File: src/rtl/cmos_pkg.sv
// Shared types and default geometry for the CMOS camera capture path.
// Sized for an 800x480 RGB565 sensor stream.
package cmos_pkg;

  typedef enum logic [1:0] {
    WAIT_SYNC = 2'd0,
    SKIP      = 2'd1,
    ACTIVE    = 2'd2
  } cap_state_t;

  localparam int DEF_IMG_WIDTH  = 800;
  localparam int DEF_IMG_HEIGHT = 480;
  localparam int DEF_FRAME_WAIT = 10;

endpackage

File: src/rtl/cmos_sync_edge.sv
// Single register stage for a sensor strobe, with rise/fall pulses
// derived from the registered copy.
module cmos_sync_edge (
  input  logic clk,
  input  logic rst_n,
  input  logic d,
  output logic q,
  output logic rise,
  output logic fall
);

  logic q_d;

  always_ff @(posedge clk or negedge rst_n) begin
    if (!rst_n) begin
      q   <= 1'b0;
      q_d <= 1'b0;
    end else begin
      q   <= d;
      q_d <= q;
    end
  end

  assign rise = q & ~q_d;
  assign fall = ~q & q_d;

endmodule

File: src/rtl/cmos_pixel_packer.sv
// Packs CMOS sensor byte pairs into RGB565 pixels, skips settling
// frames and flags frames whose geometry is wrong.
module cmos_pixel_packer
  import cmos_pkg::*;
#(
  parameter int IMG_WIDTH  = DEF_IMG_WIDTH,
  parameter int IMG_HEIGHT = DEF_IMG_HEIGHT,
  parameter int FRAME_WAIT = DEF_FRAME_WAIT
) (
  input  logic        clk,
  input  logic        rst_n,
  input  logic        en,
  input  logic        cmos_vsync,
  input  logic        cmos_href,
  input  logic [7:0]  cmos_din,
  output logic [15:0] pix_data,
  output logic        pix_valid,
  output logic        frame_start,
  output logic        frame_done,
  output logic        frame_ok,
  output logic        frame_err
);

  localparam int TOTAL = IMG_WIDTH * IMG_HEIGHT;
  localparam int PW    = $clog2(TOTAL + 1);
  localparam int CW    = $clog2(IMG_WIDTH + 2);
  localparam int SW    = $clog2(FRAME_WAIT + 2);
  localparam int SKIP_LAST = (FRAME_WAIT > 0) ? FRAME_WAIT - 1 : 0;

  localparam logic [PW-1:0] TOTAL_C  = PW'(TOTAL);
  localparam logic [CW-1:0] WIDTH_C  = CW'(IMG_WIDTH);
  localparam logic [CW-1:0] COL_SAT  = CW'(IMG_WIDTH + 1);
  localparam logic [SW-1:0] SKIP_MAX = SW'(SKIP_LAST);

  logic vsync_q, fe, fb;
  logic href_q, href_rise, href_fall;
  logic [7:0] din_q;

  cap_state_t state, state_nxt;

  logic [SW-1:0] skip_cnt;
  logic [PW-1:0] pix_cnt;
  logic [CW-1:0] col_cnt;
  logic          phase;
  logic [7:0]    held;
  logic          frame_open;

  logic active, start_evt, byte_en, pix_done;
  logic pix_ok, pix_over, line_bad, done_evt;

  cmos_sync_edge u_vsync (
    .clk   (clk),
    .rst_n (rst_n),
    .d     (cmos_vsync),
    .q     (vsync_q),
    .rise  (fe),
    .fall  (fb)
  );

  cmos_sync_edge u_href (
    .clk   (clk),
    .rst_n (rst_n),
    .d     (cmos_href),
    .q     (href_q),
    .rise  (href_rise),
    .fall  (href_fall)
  );

  always_ff @(posedge clk or negedge rst_n) begin
    if (!rst_n) din_q <= 8'd0;
    else        din_q <= cmos_din;
  end

  always_ff @(posedge clk or negedge rst_n) begin
    if (!rst_n) state <= WAIT_SYNC;
    else        state <= state_nxt;
  end

  always_comb begin
    state_nxt = state;
    if (!en) begin
      state_nxt = WAIT_SYNC;
    end else begin
      unique case (state)
        WAIT_SYNC:
          if (fb) state_nxt = (FRAME_WAIT == 0) ? ACTIVE : SKIP;
        SKIP:
          if (fb && skip_cnt == SKIP_MAX) state_nxt = ACTIVE;
        ACTIVE:
          state_nxt = ACTIVE;
        default:
          state_nxt = WAIT_SYNC;
      endcase
    end
  end

  // A pixel finishing on the fb cycle is left over from blanking.
  always_comb begin
    active    = en && (state == ACTIVE);
    start_evt = fb && (state_nxt == ACTIVE);
    byte_en   = href_q && !vsync_q;
    pix_done  = byte_en && phase && !fb;
    pix_ok    = active && pix_done && (pix_cnt != TOTAL_C);
    pix_over  = active && pix_done && (pix_cnt == TOTAL_C);
    line_bad  = active && href_fall && !vsync_q &&
                (phase || col_cnt != WIDTH_C);
    done_evt  = active && fe && frame_open;
  end

  always_ff @(posedge clk or negedge rst_n) begin
    if (!rst_n) begin
      skip_cnt <= '0;
    end else if (!en || state != SKIP) begin
      skip_cnt <= '0;
    end else if (fb) begin
      skip_cnt <= skip_cnt + SW'(1);
    end
  end

  always_ff @(posedge clk or negedge rst_n) begin
    if (!rst_n) begin
      phase <= 1'b0;
      held  <= 8'd0;
    end else begin
      if (start_evt || !href_q) phase <= 1'b0;
      else if (!vsync_q)        phase <= ~phase;
      if (byte_en && !phase)    held  <= din_q;
    end
  end

  always_ff @(posedge clk or negedge rst_n) begin
    if (!rst_n) begin
      pix_cnt    <= '0;
      col_cnt    <= '0;
      frame_open <= 1'b0;
    end else begin
      if (start_evt)   pix_cnt <= '0;
      else if (pix_ok) pix_cnt <= pix_cnt + PW'(1);
      if (start_evt || href_rise)
        col_cnt <= '0;
      else if (pix_done && col_cnt != COL_SAT)
        col_cnt <= col_cnt + CW'(1);
      if (start_evt)         frame_open <= 1'b1;
      else if (!active || fe) frame_open <= 1'b0;
    end
  end

  always_ff @(posedge clk or negedge rst_n) begin
    if (!rst_n) begin
      pix_data    <= 16'd0;
      pix_valid   <= 1'b0;
      frame_start <= 1'b0;
      frame_done  <= 1'b0;
      frame_ok    <= 1'b0;
      frame_err   <= 1'b0;
    end else begin
      pix_valid   <= pix_ok;
      frame_start <= start_evt;
      frame_done  <= done_evt;
      if (pix_ok)
        pix_data <= {held, din_q};
      if (done_evt)
        frame_ok <= (pix_cnt == TOTAL_C) && !frame_err;
      if (start_evt)
        frame_err <= 1'b0;
      else if (pix_over || line_bad)
        frame_err <= 1'b1;
    end
  end

endmodule

File: config.mk
export PLATFORM = ihp-sg13g2
export DESIGN_NAME = cmos_pixel_packer
export DESIGN_NICKNAME = d
export VERILOG_FILES = /design/src/rtl/cmos_pkg.sv /design/src/rtl/cmos_sync_edge.sv /design/src/rtl/cmos_pixel_packer.sv
export SDC_FILE = /design/constraint.sdc
export NUM_CORES = 1
export LEC_CHECK = 0
export BUFFER_PORTS_ARGS = -buffer_cell sg13g2_buf_2
export CORE_MARGIN = 22
export CORE_UTILIZATION = 52
export CTS_CLUSTER_DIAMETER = 50
export DETAILED_ROUTE_END_ITERATION = 8
export PLACE_DENSITY = 0.76
export SYNTH_ARGS = -nofsm -noshare
export SYNTH_HDL_FRONTEND = slang
export SYNTH_SLANG_ARGS = --single-unit
File: constraint.sdc
create_clock -name clk -period 1.1 [get_ports clk]
set_input_delay 0.055 -clock clk [delete_from_list [all_inputs] [get_ports clk]]
set_output_delay 0.055 -clock clk [all_outputs]
set_load 0.05 [all_outputs]
---- Word-level counts from Yosys, hierarchy flattened ----
Cells that the tools add are included.
storage, ports and cells
  register bits after elaboration ......... 78
  input port bits ......................... 13
  output and inout bits ................... 21
  word-level logic and storage cells ...... 92
operators by class
  add/subtract/negate cells ............... 3
  equal/unequal tests ..................... 10
  mux-type cells .......................... 16
  bitwise logic cells ..................... 9
  reduce and logical (&&, ||, !) cells .... 36
operators by type and width
  operator                 count
  $mux W19                 2
  $mux W10                 2
  $ne A10 B10 Y1 const B   2
  $add A19 B1 Y19 const B  1
  $eq A19 B19 Y1 const B   1
  $ne A19 B19 Y1 const B   1
  $logic_and A1 B1 Y1      17
  $add A10 B1 Y10 const B  1
  $reduce_bool A2 Y1       5
  $mux W4                  2
  $logic_not A1 Y1         7
  $logic_or A1 B1 Y1       6
  $mux W1                  6
  $mux W2                  3
  $pmux W2 S3              1
  $not A1 Y1               5
  $add A4 B1 Y4 const B    1
  $and A1 B1 Y1            4
  $eq A2 B2 Y1 const B     2
  $eq A4 B4 Y1 const B     1
  $eq A2 B1 Y1 const B     1
  $logic_not A2 Y1         1
  $ne A2 B1 Y1 const B     1
  $ne A2 B2 Y1 const B     1

---- Logic depth before layout (Yosys ltp) ----
Gate-level depths: netlist of the first run.
  word-level depth ........................ 10
  gate-level depth with buffers ........... 7
  mapped depth without buffers ............ 5

---- Modules after synthesis ----
A second synthesis of the first run with hierarchy kept.
second synthesis, totals
  cell total of the unflattened synthesis .. 285
  area total of the unflattened synthesis .. 6134.5 um^2
modules (own cells, without submodules)
  module             instances  cells an instance  area an instance (um^2)  seq. area each (um^2)
  cmos_pixel_packer  1          277                5902.2                   3625.2
  cmos_sync_edge     2          4                  116.1                    98.0

---- Worst setup path after synthesis of the first run ----
Ideal clock, no wire load.
  path kind ............................... register to register
  start ................................... register pix_cnt[2]
  end ..................................... register pix_data[10]
  setup time .............................. 123 ps
  arrival ................................. 1035 ps
  required time ........................... 977 ps
  path slack .............................. -58 ps
  cell stages (with the launch flop) ...... 7
  path buffers ............................ 2
  period minus slack after synthesis ...... 1158 ps
  cells stage by stage .................... dfrbpq_1 -> nor4_1 -> nand4_1 -> o21ai_1 -> buf_4 -> buf_16 -> mux2_1
on the way
  cells in the longest elaborated chain, start to end .. 2
RTL lines
  element                 RTL line                  RTL
  start, declared         cmos_pixel_packer.sv:42   logic [PW-1:0] pix_cnt;
  start signal, assigned  cmos_pixel_packer.sv:138  else if (pix_ok) pix_cnt <= pix_cnt + PW'(1);
  $ne A19 B19 Y1          cmos_pixel_packer.sv:103  pix_ok = active && pix_done && (pix_cnt != TOTAL_C);
  $logic_and A1 B1 Y1     cmos_pixel_packer.sv:103
  end signal, assigned    cmos_pixel_packer.sv:161  pix_data <= {held, din_q};
  end, declared           cmos_pixel_packer.sv:16   output logic [15:0] pix_data,
Every way passes these cells.
A chain may end at the register's enable or synchronous reset.

---- Worst setup path after layout of the first run ----
  start ................................... register pix_cnt[2]
  end ..................................... register pix_data[2]
Same word-level chain as after synthesis.

==> impl_metrics.ini, run 1 <==
[status]
status = complete, but fails checks
violations = fanout limit, setup timing

[detailed_routing]
drt_wl_total_mm = 10.14
drt-metal2-wl_mm = 6.067
drc_errors = 0
antenna_left = 0
drt_iter0_markers = 90
firstDrtPassIters = 4
wl_per_cell_um = 23.42
vias_per_cell = 5.614
num_vias = 2431
wl_metal3_mm = 3.958
dr.max_layer_used = Metal4
wl_metal4_um = 114

[grt]
grt_overflow_total = 0
grt_pass1_wl_mm = 15.67
track_usage_pct = 5.967
grt_pass1_vias = 2519
antenna_found_initial = 0
grt_max_degree = 17

[floorplanning]
nWellTaps = 0
die_w_um = 152.7
die_h_um = 152.7
die_area_sq_um = 23320
fp-row-count = 28
coreArea_sq_um = 11480
ios = 34
initial_utilization_pct = 53.52

[finish]
antenna-diode-count = 0
finalNetCount = 433
final_common_cell = dfrbpq_1
syn2layout_area_growth_pct = 32.06
most-common-layout-cells = 71 x dfrbpq_1, 60 x buf_1, 50 x buf_2, 26 x buf_8, 24 x xor2_1
drive_gt1_share_pct = 32.56

[critical_path]
r2r_slack_ns = -0.11
cp-start-kind = register
end_kind = register
crit_slowest_cell = dfrbpq_2
r2r_cells = 6
crit_fanout = 8
path_class = reg2reg
arrival_ns = 1.42
r2r_start = pix_cnt[2]
critPathMaxStageDelay_ns = 0.19
crit_chain = nor4_2 > nand4_1 > o21ai_1 > buf_4 > buf_8 > mux2_2
path_delay_family = simple AND/OR/NAND/NOR gates
worst-path-buf-inv = 2
r2r-end = pix_data[2]
cp_data_required_time_ns = 1.32

[cts]
clockRootBuffer = buf_4
htree_levels = 4
clkTransAtPathRegs_ns = 0.03
ctsLongestPathBuffers = 2
cts_tree = built
cts_made_buffers = 17
cts_sinks = 78
clk_latency_ns = 0.34

[timing]
worst_pin_slew_ns = 0.2187
finalSetupViolations = 45
whs_ns = 0.1819
drv_fanout = 1
clock-skew-final_ns = 0.005349
post-route-period-util_pct = 109.9
relSlewSlack_pct = 91.28
finalHoldViolations = 0
worst_slack_ns = -0.1092
timing.fmax_ghz = 0.8270
maxSlewViolCount = 0
finalCriticalPeriod_ns = 1.209
rsz0062_at_grt = true

[logic_synthesis]
synth_comb_area_leader = simple AND/OR/NAND/NOR gates
synth_flop_cell = dfrbpq_1
yosys.cell_types.count = 32
synth_seq_cells = 78
synth_xor_area_share_pct = 7.086
synth-compound-area-share_pct = 1.417
netlist_area_sq_um = 6145
synthCells = 282
synth-simple-area-share_pct = 19.13
mappedNetlistNets = 295
ys_seq_area_share_pct = 62.18
postSynthAreaPerCell_sq_um = 21.79
synthMuxAreaShare_pct = 7.588
synth_warnings = 1

[min_path]
hold_path_class = in2reg
worstHoldEndpoint = u_vsync.q
hp-start = cmos_vsync
min_delay_path_depth = 2

[placement]
portBuffers = 33
gp_congestion = 0.5028
dp_hpwl_mm = 6.911

[power_and_ir_drop]
power_w = 0.006140
p_per_area_nw_per_um2 = 756.5
leakagePower_nw = 280.5
peakVddDrop_mv = 7.117

[job]
maxCapViolCount = 0
-- flip-flops by register name (all words and copies together), names as in the netlist --
register	flops
frame_start	1
din_q	8
phase	1
skip_cnt	4
pix_cnt	19
u_href.q_d	1
col_cnt	10
held	8
pix_data	16
u_vsync.q	1
pix_valid	1
frame_err	1
state	2
frame_done	1
u_vsync.q_d	1
u_href.q	1
frame_ok	1
frame_open	1
-- where the power goes --
group          switching [W]  internal [W]  total (W)
Combinational      0.0000896      0.000107   0.000197
Sequential         0.0000288       0.00391    0.00394
Clock               0.000768       0.00123    0.00200
-- cell families after synthesis --
group | count (synthesis)
buffers and inverters | 13
multiplexers | 25
XOR/XNOR | 30
AND/OR/NAND/NOR | 127
AO/OA/AOI/OAI | 9
flip-flops | 78
-- how the worst max path moves through the flow --
stage	start	endpoint	slack, ns	depth (start not counted)
after floorplan	pix_cnt[11]	pix_data[10]	-0.007	6
after global placement	pix_cnt[0]	pix_data[6]	-0.10	6
after detailed placement	pix_cnt[0]	pix_data[5]	-0.10	6
after CTS	pix_cnt[1]	pix_data[6]	-0.11	6
after global routing	pix_cnt[2]	pix_data[0]	-0.18	6
final	pix_cnt[2]	pix_data[2]	-0.11	6
-- cell usage after synthesis, types with 6 or more instances --
master	instances	share of area, %
nand4_1	15	2.7
and2_1	9	1.3
xor2_1	24	5.7
nand3_1	11	1.6
nor3_1	7	1.0
mux2_2	7	2.3
dfrbpq_1	78	62
xnor2_1	6	1.4
nor2_1	41	4.8
nand2_1	14	1.7
mux2_1	18	5.3
nand2b_1	7	1.0
-- metrics by stage --
stage	TNS [ns]	worst slack, ns	utilization (%)	std cells	cell area [sq um]
after global placement	-1.357	-0.1011	60.51	374	6947
after floorplan	-0.05935	-0.006595	-	282	6165
after detailed placement	-1.334	-0.1017	60.51	374	6947
after global routing	-5.725	-0.1817	70.69	433	8116
after CTS	-1.212	-0.1082	67.23	423	7718
final	-2.696	-0.1092	70.69	433	8116
-- repair_timing --
item                                    CTS  global route
gates resized for setup                   6            57
pin swaps                                11            31
hold buffers                             12             0
endpoints found under the hold margin    15             0
cloned                                    0             0
endpoints found under the setup margin   44            50
setup buffers                             6            10
-- per-layer routing --
layer   global-route usage [%]  vias to the layer above
Metal5                       0                        -
Metal4                       0                        0
Metal3                   8.723                       31
Metal2                   16.05                     1083
Metal1                       -                     1317
-- cell type report --
class	instances	area (sq um)
timing repair buffer	127	1435
sequential	78	3834
clock buffer	30	486.3
clock inverter	2	10.89
inverter	5	32.66
multi-input combinational	191	2317
fill	478	3366
(Power assumes the default switching activity.)
==> run 2: changes to the inputs <==
--- a/config.mk
+++ b/config.mk
@@ -7,10 +7,10 @@
 export LEC_CHECK = 0
 export BUFFER_PORTS_ARGS = -buffer_cell sg13g2_buf_2
 export CORE_MARGIN = 22
-export CORE_UTILIZATION = 52
+export CORE_UTILIZATION = 58
 export CTS_CLUSTER_DIAMETER = 50
 export DETAILED_ROUTE_END_ITERATION = 8
-export PLACE_DENSITY = 0.76
+export PLACE_DENSITY = 0.81
 export SYNTH_ARGS = -nofsm -noshare
 export SYNTH_HDL_FRONTEND = slang
 export SYNTH_SLANG_ARGS = --single-unit
==> constraint.sdc (replaced) <==
create_clock -name clk -period 1.3 [get_ports clk]
set_input_delay 0.065 -clock clk [delete_from_list [all_inputs] [get_ports clk]]
set_output_delay 0.065 -clock clk [all_outputs]
set_load 0.05 [all_outputs]
==> impl_metrics.ini, run 2 (synthesis results as in run 1) <==
[critical_path]
end_kind = register
r2r_slack_ns = 0.08
r2r_start = state[0]
r2r_cells = 7
cp-start-kind = register
endpoint = pix_cnt[17]
cp-startpoint = state[0]
arrival_ns = 1.43
path_class = reg2reg
crit_fanout = 6
r2r-end = pix_cnt[17]
cp_data_required_time_ns = 1.51

[detailed_routing]
antenna_left = 0
wl_per_cell_um = 24.54
num_vias = 2282
drc_errors = 0
vias_per_cell = 5.990
drt_iter0_markers = 117
drt_wl_total_mm = 9.351
firstDrtPassIters = 6

[finish]
final_common_cell = dfrbpq_1
reg.largest.list = pix_cnt: 19 flops, pix_data: 16 flops, col_cnt: 10 flops
num-fill-cells = 449
largest_register = pix_cnt
fin_util_pct = 69.57
finalNetCount = 394
largest_reg_flops = 19
drive_gt1_share_pct = 20.73
most-common-layout-cells = 77 x dfrbpq_1, 44 x buf_2, 41 x nor2_1, 29 x buf_1, 24 x xor2_1
antenna-diode-count = 0
syn2layout_area_growth_pct = 18.69
stdcell_area_sq_um = 7294
stdcell_count = 381

[grt]
track_usage_pct = 6.278
grt_overflow_total = 0
grt_max_degree = 17
antenna_found_initial = 0
grt_pass1_vias = 2336
grt_pass1_wl_mm = 14.59

[placement]
postPlaceCellArea_sq_um = 6666
gp_congestion = 0.5069
dpl.cell_count = 347
portBuffers = 33
dp_hpwl_mm = 6.727

[timing]
finalHoldViolations = 0
drv_fanout = 1
clock-skew-final_ns = 0.003257
finalSetupViolations = 0
maxSlewViolCount = 0
relSlewSlack_pct = 88.32
post-route-period-util_pct = 94.10
whs_ns = 0.1926
timing.fmax_ghz = 0.8175
worst_pin_slew_ns = 0.2929
finalCriticalPeriod_ns = 1.223

[cts]
htree_levels = 4
clkTransAtPathRegs_ns = 0.03
ctsLongestPathBuffers = 2
cts_made_buffers = 17
cts_sinks = 78
cts_tree = built
clk_latency_ns = 0.33
clockRootBuffer = buf_4

[floorplanning]
die_w_um = 146.9
coreArea_sq_um = 10480
ios = 34
die_area_sq_um = 21590
fp-row-count = 27
nWellTaps = 0
initial_utilization_pct = 58.62
die_h_um = 146.9

[power_and_ir_drop]
power_w = 0.004990
peakVddDrop_mv = 4.863
leakagePower_nw = 252.5
p_per_area_nw_per_um2 = 684.1

[min_path]
hold_path_class = in2reg

[status]
violations = fanout limit
status = complete, but fails checks

[job]
maxCapViolCount = 0
## run 2: cell count changes in the layout (fill, tap and decap cells not counted), moves of 2 or more
cell	before	now
buf_1	60	29
nor2_1	19	41
nor2_2	23	1
buf_8	26	19
buf_2	50	44
dfrbpq_1	71	77
dfrbpq_2	7	1
buf_4	6	1
nor3_1	2	7
nor3_2	6	1
buf_16	3	0
nor4_1	1	3
nor4_2	4	2
## run 2: worst min-delay path by stage
stage                      startpoint       end  slack [ns]  cells after the start
after floorplan           cmos_din[0]  din_q[0]         0.1                      0
after global placement    cmos_din[5]  din_q[5]        0.16                      1
after detailed placement  cmos_din[6]  din_q[6]        0.16                      1
after CTS                   cmos_href  u_href.q        0.17                      2
after global routing        cmos_href  u_href.q        0.16                      2
final                     cmos_din[6]  din_q[6]        0.19                      2
## run 2: metal layers
layer   share of wire [%]  wire length (um)  track usage [%]
Metal2                 57              5355            17.13
Metal3                 42              3899            8.999
Metal4                1.0                96                0
Metal5                  0                 0                0
## run 2: where the power goes
part	switching (W)	internal, W
Sequential	0.0000272	0.00331
Clock	0.000581	0.000931
Combinational	0.0000643	0.0000746
Total	0.000673	0.00432
## run 2: through the flow
step	setup TNS (ns)	setup slack, ns
6_report	0	0.07672
5_1_grt	-0.03031	-0.02559
4_1_cts	0	0.01304
3_5_place_dp	0	0.01163
3_3_place_gp	0	0.04762
2_1_floorplan	0	0.1416
## run 2: area by class of cell
type                    instances  area (sq um)  share of cell area (%)
clock buffers                  17         391.9                   5.373
flip-flops and latches         78          3823                   52.41
multi-input cells             191          2165                   29.68
repair buffers                 88         876.4                   12.01
inverters                       5         27.22                  0.3731
clock inverters                 2         10.89                  0.1493
## run 2: repair_timing
item	in CTS	in global routing
hold buffers	12	0
resized for setup	0	2
endpoints found under the hold margin	15	0
endpoints found under the setup margin	1	21
pin swaps	1	4
setup buffers	0	3
## run 2: critical path, stage by stage (launching register included)
cell and delay [ns]:
dfrbpq_2 0.19, nand3b_1 0.16, buf_2 0.15, nor4_2 0.15, buf_2 0.13, nand4_1 0.13
xor2_1 0.13, nor2_1 0.06
==> run 3: changes to the inputs <==
--- a/config.mk
+++ b/config.mk
@@ -6,6 +6,7 @@
 export NUM_CORES = 1
 export LEC_CHECK = 0
 export BUFFER_PORTS_ARGS = -buffer_cell sg13g2_buf_2
+export CORE_ASPECT_RATIO = 1.75
 export CORE_MARGIN = 22
 export CORE_UTILIZATION = 58
 export CTS_CLUSTER_DIAMETER = 50
==> impl_metrics.ini, run 3 (synthesis results as in run 1) <==
[detailed_routing]
num_vias = 2286
antenna_left = 0
drt_wl_total_mm = 9.340
firstDrtPassIters = 4
wl_per_cell_um = 24.20
vias_per_cell = 5.922
drc_errors = 0
drt_iter0_markers = 65

[timing]
setup_tns_ns = 0
worst_slack_ns = 0.06963
maxSlewViolCount = 0
finalHoldViolations = 0
drv_fanout = 1
clock-skew-final_ns = 0.006144
finalCriticalPeriod_ns = 1.230
post-route-period-util_pct = 94.64
finalSetupViolations = 0
relSlewSlack_pct = 89.88
worst_pin_slew_ns = 0.2538
timing.fmax_ghz = 0.8128

[cts]
clk_latency_ns = 0.34
cts_tree = built
cts_made_buffers = 17
htree_levels = 4
ctsLongestPathBuffers = 2
clkTransAtPathRegs_ns = 0.03
cts_sinks = 78
clockRootBuffer = buf_4

[finish]
final_common_cell = dfrbpq_1
antenna-diode-count = 0
largest_reg_flops = 19
drive_gt1_share_pct = 20.98
reg.largest.list = pix_cnt: 19 flops, pix_data: 16 flops, col_cnt: 10 flops
syn2layout_area_growth_pct = 19.78
stdcell_count = 386
largest_register = pix_cnt
most-common-layout-cells = 74 x dfrbpq_1, 41 x nor2_1, 38 x buf_2, 38 x buf_1, 24 x xor2_1
finalNetCount = 399

[floorplanning]
coreArea_sq_um = 10220
nWellTaps = 0
fp-row-count = 35
ios = 34
initial_utilization_pct = 60.11
die_w_um = 121.8
die_h_um = 180.2
die_area_sq_um = 21950

[power_and_ir_drop]
p_per_area_nw_per_um2 = 678.7
peakVddDrop_mv = 9.270
leakagePower_nw = 232.5

[grt]
grt_max_degree = 17
grt_overflow_total = 0
track_usage_pct = 6.321
grt_pass1_wl_mm = 14.93
grt_pass1_vias = 2328
antenna_found_initial = 0

[placement]
dp_hpwl_mm = 6.906
gp_congestion = 0.4737
pre_cts_ws_ns = -0.004646
dpl.cell_count = 346
portBuffers = 33

[job]
maxCapViolCount = 0

[critical_path]
cp-start-kind = register
r2r_slack_ns = 0.07
crit_fanout = 7
arrival_ns = 1.44
r2r_cells = 6
r2r-end = pix_data[3]
end_kind = register
cp_data_required_time_ns = 1.51
path_class = reg2reg
r2r_start = pix_cnt[3]

[min_path]
hold_path_class = in2reg
min_delay_path_depth = 2
worstHoldEndpoint = u_href.q
hp-start = cmos_href

[status]
status = complete, but fails checks
violations = fanout limit
-- run 3: cell type report --
type	count	area, sq um
clock buffer	17	391.9
timing repair buffer	93	916.3
inverter	5	27.22
multi-input combinational	191	2186
clock inverter	2	10.89
fill	432	2863
sequential	78	3828
-- run 3: how the worst max path moves through the flow --
stage	start	to	slack (ns)	cells past startpoint
floorplan	pix_cnt[2]	pix_data[10]	0.14	6
global placement	pix_cnt[1]	pix_data[4]	0.004	6
detailed placement	pix_cnt[1]	pix_data[8]	-0.005	6
CTS	pix_cnt[10]	pix_data[4]	0.02	6
global route	pix_cnt[0]	pix_cnt[14]	-0.02	6
finish	pix_cnt[3]	pix_data[3]	0.07	6
-- run 3: critical path, cell delays in order (launching register included) --
cell	delay, ns
dfrbpq_1	0.22
nor4_2	0.15
nand4_1	0.17
o21ai_1	0.18
buf_8	0.13
buf_2	0.09
mux2_2	0.17
-- run 3: routing by layer --
layer   track usage, %  wire, um  up-vias
Metal5               0         0        -
Metal1               -         -     1243
Metal2           18.01      5780      999
Metal4               0       230        0
Metal3           8.249      3329       44
-- run 3: power by group --
part	switching, W	internal (W)
combinational	0.0000647	0.0000754
sequential	0.0000274	0.00331
clock	0.000586	0.000931
-- run 3: timing repair --
item / in CTS / in global routing
pin swaps: 2 / 6
resized for setup: 1 / 7
setup buffers: 3 / 6
hold buffers: 12 / 0
endpoints found under the setup margin: 5 / 18
endpoints found under the hold margin: 13 / 0
-- run 3: through the flow --
step | instance area [sq um] | util (%) | power (W) | hold WS, ns
6_report | 7361 | 72.00 | 0.004996 | 0.1906
5_1_grt | 7361 | 72.00 | 0.005116 | 0.1646
4_1_cts | 7296 | 71.36 | 0.005024 | 0.1766
3_5_place_dp | 6664 | 65.18 | 0.003486 | 0.1561
3_3_place_gp | 6664 | 65.18 | 0.003480 | 0.1564
2_1_floorplan | 6145 | - | 0.003414 | 0.09723
